--- config.mk ---
export PLATFORM = ihp-sg13g2
export DESIGN_NAME = uart_tx_cfg
export DESIGN_NICKNAME = d
export VERILOG_FILES = /design/src/rtl/uart_pkg.sv /design/src/rtl/uart_baud_gen.sv /design/src/rtl/uart_tx_cfg.sv
export SDC_FILE = /design/constraint.sdc
export NUM_CORES = 1
export LEC_CHECK = 0
export BUFFER_PORTS_ARGS = -buffer_cell sg13g2_buf_2
export CORE_MARGIN = 20
export CORE_UTILIZATION = 35
export CTS_CLUSTER_SIZE = 8
export DETAILED_ROUTE_END_ITERATION = 8
export PLACE_DENSITY = 0.64
export REMOVE_ABC_BUFFERS = 1
export SYNTH_ARGS = -nofsm -noshare
export SYNTH_HDL_FRONTEND = slang
export SYNTH_SLANG_ARGS = --single-unit
--- constraint.sdc ---
create_clock -name tx_clk -period 1.8 [get_ports tx_clk]
set_input_delay 0.36 -clock tx_clk [delete_from_list [all_inputs] [get_ports tx_clk]]
set_output_delay 0.36 -clock tx_clk [all_outputs]
set_load 0.02 [all_outputs]
--- src/rtl/uart_pkg.sv ---
// Shared types for the UART transmitter: parity modes and the tx state encoding.
package uart_pkg;

  // Parity mode as seen on tx_i_parity. Code 3 has no name and behaves as none.
  typedef enum logic [1:0] {
    PAR_NONE = 2'd0,
    PAR_EVEN = 2'd1,
    PAR_ODD  = 2'd2
  } par_mode_t;

  // Transmit sequencer states.
  typedef enum logic [2:0] {
    ST_IDLE   = 3'd0,
    ST_START  = 3'd1,
    ST_DATA   = 3'd2,
    ST_PARITY = 3'd3,
    ST_STOP   = 3'd4
  } tx_state_t;

  // True when the raw mode code asks for a parity bit in the frame.
  function automatic logic par_enabled(input logic [1:0] mode);
    return (mode == PAR_EVEN) || (mode == PAR_ODD);
  endfunction

  // True when the raw mode code selects odd parity.
  function automatic logic par_is_odd(input logic [1:0] mode);
    return (mode == PAR_ODD);
  endfunction

endpackage

--- src/rtl/uart_baud_gen.sv ---
// Bit-time generator: down-counter reloaded on restart or at terminal count,
// producing a one-cycle tick in the last cycle of every bit.
module uart_baud_gen #(
  parameter int CLKS_PER_BIT = 16,
  localparam int CNT_W = (CLKS_PER_BIT > 1) ? $clog2(CLKS_PER_BIT) : 1
) (
  input  logic tx_clk,
  input  logic tx_en,
  input  logic restart,
  output logic bit_tick
);

  localparam logic [CNT_W-1:0] LOAD_VAL = CNT_W'(CLKS_PER_BIT - 1);

  logic [CNT_W-1:0] cnt_q;

  // Hold the reload value while restart is high so the first bit after it
  // lasts a full CLKS_PER_BIT cycles; reload at zero so consecutive bits chain.
  always_ff @(posedge tx_clk or negedge tx_en) begin
    if (!tx_en) begin
      cnt_q <= '0;
    end else if (restart || (cnt_q == '0)) begin
      cnt_q <= LOAD_VAL;
    end else begin
      cnt_q <= cnt_q - CNT_W'(1);
    end
  end

  // The zero left in the counter by reset must not look like a bit end.
  assign bit_tick = (cnt_q == '0) && !restart;

endmodule

--- src/rtl/uart_tx_cfg.sv ---
// Configurable UART transmitter: start bit, DATA_W data bits LSB first,
// optional even/odd parity, one or two stop bits. All outputs are registered.
//
// state     | meaning
// ----------+-----------------------------------------------------------
// ST_IDLE   | line high, ready high, waiting for a valid word
// ST_START  | line low for one bit time
// ST_DATA   | shifting out captured word, LSB first, DATA_W bit times
// ST_PARITY | parity bit of the captured word for one bit time
// ST_STOP   | line high for one or two bit times, done pulse on exit
module uart_tx_cfg
  import uart_pkg::*;
#(
  parameter int DATA_W       = 8,
  parameter int CLKS_PER_BIT = 16
) (
  input  logic              tx_clk,
  input  logic              tx_en,
  input  logic [DATA_W-1:0] tx_i_data,
  input  logic              tx_i_data_valid,
  input  logic [1:0]        tx_i_parity,
  input  logic              tx_i_stop2,
  output logic              tx_o_ready,
  output logic              tx_o_done,
  output logic              tx_o
);

  localparam int BIT_W = $clog2(DATA_W + 1);
  localparam logic [BIT_W-1:0] DATA_LAST = BIT_W'(DATA_W - 1);

  tx_state_t         state_q, state_d;
  logic [DATA_W-1:0] shift_q, shift_d;
  logic              par_en_q, par_en_d;
  logic              par_bit_q, par_bit_d;
  logic              stop2_q, stop2_d;
  logic [BIT_W-1:0]  bits_q, bits_d;
  logic              tx_q, tx_d;
  logic              ready_q, ready_d;
  logic              done_q, done_d;

  logic              bit_tick;
  logic              restart;
  logic              accept;

  // The bit timer is held in reload while idle, so the first START cycle
  // (the one after acceptance) begins a full bit time.
  assign restart = (state_q == ST_IDLE);
  assign accept  = ready_q && tx_i_data_valid;

  uart_baud_gen #(
    .CLKS_PER_BIT(CLKS_PER_BIT)
  ) u_baud_gen (
    .tx_clk  (tx_clk),
    .tx_en   (tx_en),
    .restart (restart),
    .bit_tick(bit_tick)
  );

  // State and all output registers; reset forces an idle-high line at once.
  always_ff @(posedge tx_clk or negedge tx_en) begin
    if (!tx_en) begin
      state_q   <= ST_IDLE;
      shift_q   <= '0;
      par_en_q  <= 1'b0;
      par_bit_q <= 1'b0;
      stop2_q   <= 1'b0;
      bits_q    <= '0;
      tx_q      <= 1'b1;
      ready_q   <= 1'b0;
      done_q    <= 1'b0;
    end else begin
      state_q   <= state_d;
      shift_q   <= shift_d;
      par_en_q  <= par_en_d;
      par_bit_q <= par_bit_d;
      stop2_q   <= stop2_d;
      bits_q    <= bits_d;
      tx_q      <= tx_d;
      ready_q   <= ready_d;
      done_q    <= done_d;
    end
  end

  // Next-state logic. The line value is computed for the state being entered
  // so tx_o changes on the same edge as the state register.
  always_comb begin
    state_d   = state_q;
    shift_d   = shift_q;
    par_en_d  = par_en_q;
    par_bit_d = par_bit_q;
    stop2_d   = stop2_q;
    bits_d    = bits_q;
    tx_d      = tx_q;
    ready_d   = 1'b0;
    done_d    = 1'b0;

    case (state_q)
      ST_IDLE: begin
        tx_d    = 1'b1;
        ready_d = 1'b1;
        if (accept) begin
          state_d   = ST_START;
          shift_d   = tx_i_data;
          par_en_d  = par_enabled(tx_i_parity);
          par_bit_d = (^tx_i_data) ^ par_is_odd(tx_i_parity);
          stop2_d   = tx_i_stop2;
          bits_d    = '0;
          tx_d      = 1'b0;
          ready_d   = 1'b0;
        end
      end

      ST_START: begin
        if (bit_tick) begin
          state_d = ST_DATA;
          bits_d  = DATA_LAST;
          tx_d    = shift_q[0];
        end
      end

      ST_DATA: begin
        if (bit_tick) begin
          if (bits_q == '0) begin
            if (par_en_q) begin
              state_d = ST_PARITY;
              tx_d    = par_bit_q;
            end else begin
              state_d = ST_STOP;
              bits_d  = BIT_W'(stop2_q);
              tx_d    = 1'b1;
            end
          end else begin
            bits_d  = bits_q - BIT_W'(1);
            shift_d = shift_q >> 1;
            tx_d    = shift_q[1];
          end
        end
      end

      ST_PARITY: begin
        if (bit_tick) begin
          state_d = ST_STOP;
          bits_d  = BIT_W'(stop2_q);
          tx_d    = 1'b1;
        end
      end

      ST_STOP: begin
        tx_d = 1'b1;
        if (bit_tick) begin
          if (bits_q == '0) begin
            state_d = ST_IDLE;
            done_d  = 1'b1;
            ready_d = 1'b1;
          end else begin
            bits_d = bits_q - BIT_W'(1);
          end
        end
      end

      default: begin
        state_d = ST_IDLE;
        tx_d    = 1'b1;
      end
    endcase
  end

  assign tx_o       = tx_q;
  assign tx_o_ready = ready_q;
  assign tx_o_done  = done_q;

endmodule

==> results.json, run 1 <==
{
  "fp.coreArea_um2": 7110,
  "num-fill-cells": 453,
  "cts-root-buf": "buf_4",
  "tightest_slew_ns": 0.457,
  "grt_max_degree": 9,
  "first_global_vias": 1139,
  "ant_nets": 0,
  "drive_gt1_frac": 0.153,
  "final_area_um2": 2790,
  "cts-resized-gates": 0,
  "cts_hold_buf": 0,
  "report.final.setup_viol": 0,
  "synth_warnings": 1,
  "start_util": 0.365,
  "seq_area_frac_synth": 0.472,
  "drt-pass1-iter-count": 4,
  "p_per_area_nw_per_um2": 674,
  "via_per_inst": 6.61,
  "clockBufferDepth": 2,
  "die_width_um": 126,
  "cts_sinks": 25,
  "endpoint_kind": "register",
  "syn_avg_cell_area_um2": 17.9,
  "min_period_over_period": 0.757,
  "cp.required_ns": 1.88,
  "grt.overflow.total": 0,
  "drc": 0,
  "row_count": 22,
  "outcome": "finished, final reports clean",
  "worstPathMaxFanout": 8,
  "drv_fanout": 0,
  "antenna_cells": 0,
  "io_pins": 17,
  "cap_viol_max_count": 0,
  "clock_skew_ns": 0.00257,
  "rsz0062_at_grt": "no",
  "tapCellCount": 0,
  "via_count": 1123,
  "synth-seq-cells": 25,
  "critPathKind": "reg -> reg",
  "vdd_drop_max_uv": 6110,
  "fp.dieH_um": 126,
  "wl_mm": 4.45,
  "fmax_ghz": 0.734,
  "clk_latency_ns": 0.20,
  "total_power_mw": 1.88,
  "min_path_type": "reg -> reg",
  "grt_pass1_wl_mm": 7.21,
  "worst_setup_path_start_kind": "register",
  "htree_levels": 2,
  "netlist_instances": 145,
  "drt_iter0_drc": 109,
  "place.gp.congestion": 0.495,
  "ys.flop_type": "dfrbpq_1",
  "p_leak_nw": 282,
  "dp_hpwl_mm": 3.56,
  "die_area_um2": 15900,
  "tritoncts": "done",
  "tns_ns": 0,
  "io_buffers": 16,
  "nNetsFinal": 183,
  "synthToLayoutAreaGrowth_pct": 7.77,
  "grtUsageTotal": 0.0414,
  "whs_ns": 0.306,
  "clk_pin_slew_ns": 0.05,
  "timing_hold_violations_final": 0,
  "slew_headroom": 0.818,
  "antenna_found_initial": 0,
  "final_cells": 170,
  "finalCriticalPeriod_ns": 1.36,
  "cts_setup_buffers": 0,
  "synth.cell_area_um2": 2590,
  "wl_per_cell_um": 26.1,
  "synth_cell_types": 31,
  "numCtsBuffers": 5,
  "cp.arrival_ns": 1.44,
  "dp_cells": 162,
  "drv_slew": 0,
  "placed_area_um2": 2710
}
-- worst max-delay path: stages (launching register included) --
cell and delay, ns:
dfrbpq_1 0.23, nor4_2 0.26, buf_1 0.23, a21oi_1 0.12
or2_1 0.23, mux2_1 0.17
-- registers in the layout (all words and copies together), names as in the netlist --
| name | count |
|---|---|
| tx_o_ready | 1 |
| bits_q | 4 |
| par_bit_q | 1 |
| shift_q | 8 |
| stop2_q | 1 |
| tx_o_done | 1 |
| par_en_q | 1 |
| tx_o | 1 |
| state_q | 3 |
| u_baud_gen.cnt_q | 4 |
-- cells in the final DEF (no fill, tap or decap) --
master and count:
buf_1 8, nand2b_1 4, buf_4 5, or4_1 1, nand2_1 7, nor2_2 2, or3_1 2, and2_1 3
nor4_1 2, buf_2 16, a21oi_2 1, nor4_2 1, xnor2_1 9, o21ai_1 18, dfrbpq_1 25, mux2_1 16
or2_1 4, nand3b_1 3, nand3_1 6, and4_1 1, a21o_1 1, a221oi_1 3, nor2_1 4, nor3_2 1
nor3_1 4, xor2_1 4, inv_1 11, nor2b_1 2, a21oi_1 4, nand4_1 1, a22oi_1 1
-- cells in the mapped netlist, types with 2 or more instances --
cell / number / area share
xnor2_1: 9 / 0.050
nor2_2: 2 / 0.0084
or2_1: 4 / 0.014
dfrbpq_1: 25 / 0.47
nor2_1: 4 / 0.011
and2_1: 3 / 0.010
buf_8: 2 / 0.018
a21oi_1: 4 / 0.014
nor4_1: 2 / 0.0084
nor3_1: 4 / 0.014
nand3_1: 6 / 0.021
nor2b_1: 2 / 0.0070
nand2_1: 7 / 0.020
mux2_1: 16 / 0.11
nand2b_1: 4 / 0.014
xor2_1: 4 / 0.022
nand3b_1: 3 / 0.015
buf_2: 4 / 0.014
inv_1: 8 / 0.017
or3_1: 2 / 0.0098
o21ai_1: 18 / 0.063
a221oi_1: 3 / 0.017
-- cell families (layout without fill, tap and decap cells) --
kind of cell    Yosys count  in the layout  share of synthesized area
flops                    25             25                      0.472
xor+xnor                 13             13                     0.0728
compound gates           28             28                      0.108
buf+inv                  15             40                     0.0518
mux                      16             16                      0.112
simple gates             48             48                      0.183
-- worst paths after layout --
| path | endpoint | cells after the start | slack, ns | from |
|---|---|---|---|---|
| min | shift_q[7]$_DFFE_PN0P_ | 2 | 0.31 | shift_q[7]$_DFFE_PN0P_ |
| min reg2reg | shift_q[7]$_DFFE_PN0P_ | 2 | 0.31 | shift_q[7]$_DFFE_PN0P_ |
| max reg2reg | shift_q[2]$_DFFE_PN0P_ | 5 | 0.44 | u_baud_gen.cnt_q[0]$_DFF_PN0_ |
| max | shift_q[2]$_DFFE_PN0P_ | 5 | 0.44 | u_baud_gen.cnt_q[0]$_DFF_PN0_ |
| max in group asynchronous | state_q[0]$_DFFE_PN0P_ | 2 | 1.11 | tx_en |
| min in group asynchronous | shift_q[4]$_DFFE_PN0P_ | 1 | 0.40 | tx_en |
-- cell type report --
class                   instances  area, µm²  share of cell area
flip-flops and latches         25       1220               0.438
clock buffers                   5       72.6              0.0260
repair buffers                 24        203              0.0727
clock inverters                 3       16.3             0.00584
multi-input cells             105       1230               0.442
inverters                       8       43.5              0.0156
-- per-layer routing --
layer,GRT usage,wire [µm]
Metal3,0.0635,1920
Metal4,0.000898,223
Metal5,0,0
Metal2,0.107,2300
-- per-stage QoR --
| step | setup WS (ns) | util |
|---|---|---|
| 2_1_floorplan | 0.460 | - |
| 3_3_place_gp | 0.509 | 0.381 |
| 3_5_place_dp | 0.457 | 0.381 |
| 4_1_cts | 0.440 | 0.393 |
| 5_1_grt | 0.287 | 0.393 |
| 6_report | 0.438 | 0.393 |
-- report_power, final --
part           internal (mW)  switching, mW
Combinational          0.243          0.272
Clock                  0.108          0.122
Sequential              1.03          0.111
No activity file was read; power rests on OpenSTA's default activity.
==> inputs of run 2 (changes only) <==
- ABC_AREA: default -> 1
- clock period: 1.8 -> 1.4 ns (I/O delays scaled with it)
==> run 2 against run 1 <==
Against the previous run: hold slack got worse by 0.033 ns; sequential share of layout area fell by 0.48 points; synthesized cell count rose by 23%; total power rose by 38%; via count rose by 1.9%; register-to-register slack got worse by 0.27 ns; critical path type unchanged.
==> results.json, run 2 <==
{
  "clk_pin_slew_ns": 0.05,
  "yosysTopAreaCell": "dfrbpq_1",
  "slew_headroom": 0.908,
  "dp_hpwl_mm": 3.15,
  "fp.coreArea_um2": 6740,
  "endpoint_kind": "register",
  "clk_latency_ns": 0.19,
  "final_cell_mix": "nand2_1, dfrbpq_1, inv_1",
  "dp_cells": 201,
  "antenna_found_initial": 0,
  "synth.cell_area_um2": 2550,
  "grt_pass1_wl_mm": 6.86,
  "synthTopCellsByCount": "nand2_1, dfrbpq_1, o21ai_1",
  "htree_levels": 2,
  "cts_setup_buffers": 0,
  "place.gp.congestion": 0.477,
  "wl_metal3_mm": 1.89,
  "worstPathMaxFanout": 8,
  "worstPathCellList": "inv_1 -> nand2_2 -> inv_1 -> nand2b_2 -> a21oi_2 -> buf_8 -> nand2_1 -> o21ai_1",
  "synth_warnings": 1,
  "seq_area_frac_synth": 0.480,
  "min_period_over_period": 0.882,
  "critPathKind": "reg -> reg",
  "slowest_delay_ns": 0.23,
  "fmax_ghz": 0.810,
  "tapCellCount": 0,
  "mostFrequentLayoutCell": "nand2_1",
  "die_area_um2": 15700,
  "cp.required_ns": 1.47,
  "io_buffers": 16,
  "nNetsFinal": 222,
  "power_frac_clock": 0.113,
  "whs_ns": 0.272,
  "tns_ns": 0,
  "cts_sinks": 25,
  "ant_nets": 0,
  "cts-resized-gates": 0,
  "synthToLayoutAreaGrowth_pct": 10.8,
  "switchingPower_mw": 0.770,
  "power.internal_mw": 1.83,
  "drc": 0,
  "min_path_type": "in -> reg",
  "path_common_cell": "inv_1",
  "total_power_mw": 2.60,
  "largest_register": "shift_q",
  "ys.flop_type": "dfrbpq_1",
  "start_util": 0.378,
  "drive_gt1_frac": 0.163,
  "clock_skew_ns": 0.00461,
  "synth_top_area_frac": 0.480,
  "numCtsBuffers": 5,
  "tightest_slew_ns": 0.231,
  "synth_cell_types": 24,
  "largest_register_ff_count": 8,
  "cp.arrival_ns": 1.30,
  "wl_mm": 3.99,
  "cap_viol_max_count": 0,
  "grt.overflow.total": 0,
  "drv_slew": 0,
  "vdd_drop_max_uv": 10200,
  "synth-seq-cells": 25,
  "finalCriticalPeriod_ns": 1.24,
  "via_per_inst": 5.47,
  "grtUsageTotal": 0.0391,
  "io_pins": 17,
  "critical_path.top_delay_family": "buffers and inverters",
  "report.final.setup_viol": 0,
  "timing_hold_violations_final": 0,
  "syn_avg_cell_area_um2": 14.2,
  "p_sw_frac": 0.296,
  "row_count": 21,
  "rsz0062_at_grt": "no",
  "synth_area_leaders": "dfrbpq_1, nand2_1, o21ai_1",
  "drt-pass1-iter-count": 4,
  "final_cells": 209,
  "die_width_um": 125,
  "yosysMostFrequentCell": "nand2_1",
  "fp.dieH_um": 125,
  "pwr-share-seq": 0.557,
  "outcome": "finished, final reports clean",
  "cts-root-buf": "buf_4",
  "cts_hold_buf": 0,
  "p_per_area_nw_per_um2": 921,
  "worst_setup_path_start_kind": "register",
  "cp_num_buf_inv": 3,
  "tritoncts": "done",
  "via_count": 1144,
  "grt_max_degree": 9,
  "antenna_cells": 0,
  "drv_fanout": 0,
  "wl_per_cell_um": 19.1,
  "slowest_stage": "dfrbpq_1",
  "metal4_length_um": 26,
  "clockBufferDepth": 2,
  "first_global_vias": 1215,
  "drt_iter0_drc": 38,
  "netlist_instances": 179,
  "reg_top3": "shift_q (8), bits_q (4), u_baud_gen.cnt_q (4)",
  "power_frac_comb": 0.330,
  "wl_metal2_mm": 2.08,
  "p_leak_nw": 251
}
run 2: layer usage:
layer / track usage / share of wire
Metal5: 0 / 0
Metal4: 0 / 0.0065
Metal3: 0.0664 / 0.47
Metal2: 0.0933 / 0.52
run 2: worst register-to-register path: stages, from the launching register on:
cell      delay (ns)
dfrbpq_1        0.23
inv_1           0.13
nand2_2         0.13
inv_1           0.08
nand2b_2        0.11
a21oi_2         0.21
buf_8           0.14
nand2_1         0.05
o21ai_1         0.04
run 2: logic make-up after synthesis:
logic type      after synthesis  synth area share
simple gates                 84             0.275
buf+inv                      26            0.0676
flops                        25             0.480
xor+xnor                      7            0.0399
compound gates               36             0.130
mux                           1           0.00712
run 2: worst paths after layout:
path | start | to | slack [ns] | cells after the start
max in group asynchronous | tx_en | bits_q[3]$_DFFE_PN0P_ | 0.77 | 2
min in group asynchronous | tx_en | stop2_q$_DFFE_PN0P_ | 0.32 | 1
worst min-delay path | tx_i_stop2 | stop2_q$_DFFE_PN0P_ | 0.27 | 2
worst max register to register | state_q[2]$_DFFE_PN0P_ | shift_q[4]$_DFFE_PN0P_ | 0.16 | 8
worst min register to register | u_baud_gen.cnt_q[0]$_DFF_PN0_ | u_baud_gen.cnt_q[0]$_DFF_PN0_ | 0.30 | 1
worst max-delay path | state_q[2]$_DFFE_PN0P_ | shift_q[4]$_DFFE_PN0P_ | 0.16 | 8
run 2: stage by stage:
stage                      util  worst slack [ns]  cell area [µm²]
after global routing      0.419            0.0425             2830
after global placement    0.406             0.177             2740
after detailed placement  0.406             0.194             2740
after CTS                 0.419             0.169             2830
final                     0.419             0.165             2830
after floorplan               -             0.250             2510
run 2: layout make-up:
| type | instances | area (µm²) |
|---|---|---|
| Clock buffer | 5 | 72.6 |
| Inverter | 23 | 132 |
| Fill cell | 453 | 3920 |
| Sequential cell | 25 | 1220 |
| Multi-Input combinational cell | 128 | 1150 |
| Timing Repair Buffer | 25 | 227 |
| Clock inverter | 3 | 16.3 |
run 2: power groups by stage:
| stage | Sequential, mW | Clock [mW] | Combinational (mW) |
|---|---|---|---|
| CTS | 1.45 | 0.303 | 0.874 |
| floorplan | 1.45 | 0 | 0.638 |
| global placement | 1.46 | 0 | 0.859 |
| global route | 1.47 | 0.330 | 1.00 |
| finish | 1.45 | 0.294 | 0.859 |
| detailed placement | 1.46 | 0 | 0.865 |
==> inputs of run 3 (changes only) <==
- ABC_AREA: 1 -> default
==> run 3 against run 2 <==
Against the previous run: total power is 6.7% lower; largest power group unchanged; critical endpoint is now shift_q[6]$_DFFE_PN0P_; setup slack got worse by 0.018 ns; non-clock buffer count up 4.
==> results.json, run 3 (synthesized netlist as in run 1, its figures left out) <==
{
  "tritoncts": "done",
  "drv_slew": 0,
  "setup_slack_ns": 0.147,
  "largest_register": "shift_q",
  "outcome": "finished, final reports clean",
  "cap_viol_max_count": 0,
  "cp_num_buf_inv": 0,
  "largest_register_ff_count": 8,
  "worstPathCellList": "or4_1 -> nor3_2 -> or2_1 -> mux2_1",
  "dp_cells": 166,
  "grt_max_degree": 9,
  "final_cell_mix": "dfrbpq_1, o21ai_1, buf_2",
  "vdd_drop_max_uv": 5250,
  "io_buffers": 16,
  "dp_hpwl_mm": 3.38,
  "multi_input_area_um2": 1230,
  "first_global_vias": 1173,
  "mostFrequentLayoutCell": "dfrbpq_1",
  "slowest_delay_ns": 0.30,
  "clockBufferDepth": 2,
  "drc": 0,
  "nNetsFinal": 188,
  "drv_fanout": 0,
  "place.gp.congestion": 0.493,
  "critical_path.top_delay_family": "simple AND/OR/NAND/NOR gates",
  "rsz0062_at_grt": "no",
  "synthToLayoutAreaGrowth_pct": 9.24,
  "fp.dieH_um": 126,
  "cts-root-buf": "buf_4",
  "slowest_stage": "or4_1",
  "antenna_found_initial": 0,
  "tightest_slew_ns": 0.272,
  "p_per_area_nw_per_um2": 857,
  "metal4_usage": 0,
  "clk_latency_ns": 0.20,
  "dp_slack_ns": 0.0738,
  "htree_levels": 2,
  "die_width_um": 126,
  "final_area_um2": 2830,
  "cp.required_ns": 1.48,
  "via_count": 1130,
  "placed_area_um2": 2730,
  "finalCriticalPeriod_ns": 1.25,
  "worst_setup_path_start_kind": "register",
  "metal3_usage": 0.0635,
  "critPathKind": "reg -> reg",
  "grt_busiest_layer": "Metal2",
  "reg_top3": "shift_q (8), bits_q (4), u_baud_gen.cnt_q (4)",
  "cts_sinks": 25,
  "ant_nets": 0,
  "num-fill-cells": 446,
  "min_path_type": "in -> reg",
  "cts_hold_buf": 0,
  "tns_ns": 0,
  "drt-pass1-iter-count": 4,
  "timing_hold_violations_final": 0,
  "grtUsageTotal": 0.0401,
  "numCtsBuffers": 5,
  "clk_pin_slew_ns": 0.05,
  "slew_headroom": 0.892,
  "row_count": 22,
  "cts_setup_buffers": 0,
  "wl_per_cell_um": 25.2,
  "grt.overflow.total": 0,
  "p_leak_nw": 280,
  "antenna_cells": 0,
  "fmax_ghz": 0.798,
  "via_per_inst": 6.46,
  "start_util": 0.365,
  "wl_mm": 4.41,
  "report.final.setup_viol": 0,
  "cp.arrival_ns": 1.34,
  "grt_pass1_wl_mm": 7.04,
  "cts-resized-gates": 0,
  "endpoint_kind": "register",
  "tapCellCount": 0,
  "seqCellArea_um2": 1220,
  "io_pins": 17,
  "die_area_um2": 15900,
  "drive_gt1_frac": 0.154,
  "drt_iter0_drc": 53,
  "fp.coreArea_um2": 7110,
  "min_period_over_period": 0.895,
  "final_cells": 175,
  "clock_skew_ns": 0.00217,
  "worstPathMaxFanout": 7,
  "metal2_usage": 0.102
}
==> run 3: changes by cell type in the layout (fill, tap and decap cells not counted), sizes merged, moves of 4 or more <==
cell / delta
nand2: -34
a21oi: -8
or2: +4
nand3: -4
nand2b: -4
mux2: +15
inv: -15
nor2: -10
o21ai: -5
buf: +4
==> run 3: cell type report <==
type / count / area share
flip-flops and latches: 25 / 0.432
repair buffers: 29 / 0.0852
clock inverters: 3 / 0.00577
clock buffers: 5 / 0.0256
inverters: 8 / 0.0154
multi-input cells: 105 / 0.436
==> run 3: worst min-delay path, stage by stage <==
cell and delay, ns:
buf_2 0.07, nand3b_1 0.04, nand2_1 0.05
==> run 3: path summary, 6_finish.rpt <==
kind	cells past startpoint	slack (ns)	start	end
max	4	0.15	bits_q[0]$_DFFE_PN0P_	shift_q[6]$_DFFE_PN0P_
min	3	0.27	tx_i_data[7]	shift_q[7]$_DFFE_PN0P_
max reg2reg	4	0.15	bits_q[0]$_DFFE_PN0P_	shift_q[6]$_DFFE_PN0P_
min reg2reg	2	0.30	shift_q[7]$_DFFE_PN0P_	shift_q[7]$_DFFE_PN0P_
max in group asynchronous	2	0.82	tx_en	shift_q[4]$_DFFE_PN0P_
min in group asynchronous	1	0.30	tx_en	shift_q[2]$_DFFE_PN0P_
==> run 3: routing by layer <==
layer	wire length, µm	part of all wire	vias up
Metal1	-	-	586
Metal2	2270	0.52	524
Metal3	2030	0.46	20
Metal4	100	0.023	0
Metal5	0	0	-
==> run 3: through the flow <==
step	hold slack (ns)	total power, mW	utilization
finish	0.269	2.43	0.399
global route	0.253	2.56	0.399
detailed placement	0.294	2.13	0.385
CTS	0.259	2.44	0.397
floorplan	0.268	1.93	-
global placement	0.295	2.10	0.385
==> run 3: power by group <==
group          switching [mW]  total [mW]  internal, mW
clock network           0.163       0.302         0.139
registers               0.145        1.46          1.32
logic                   0.334       0.661         0.326
total                   0.642        2.43          1.79
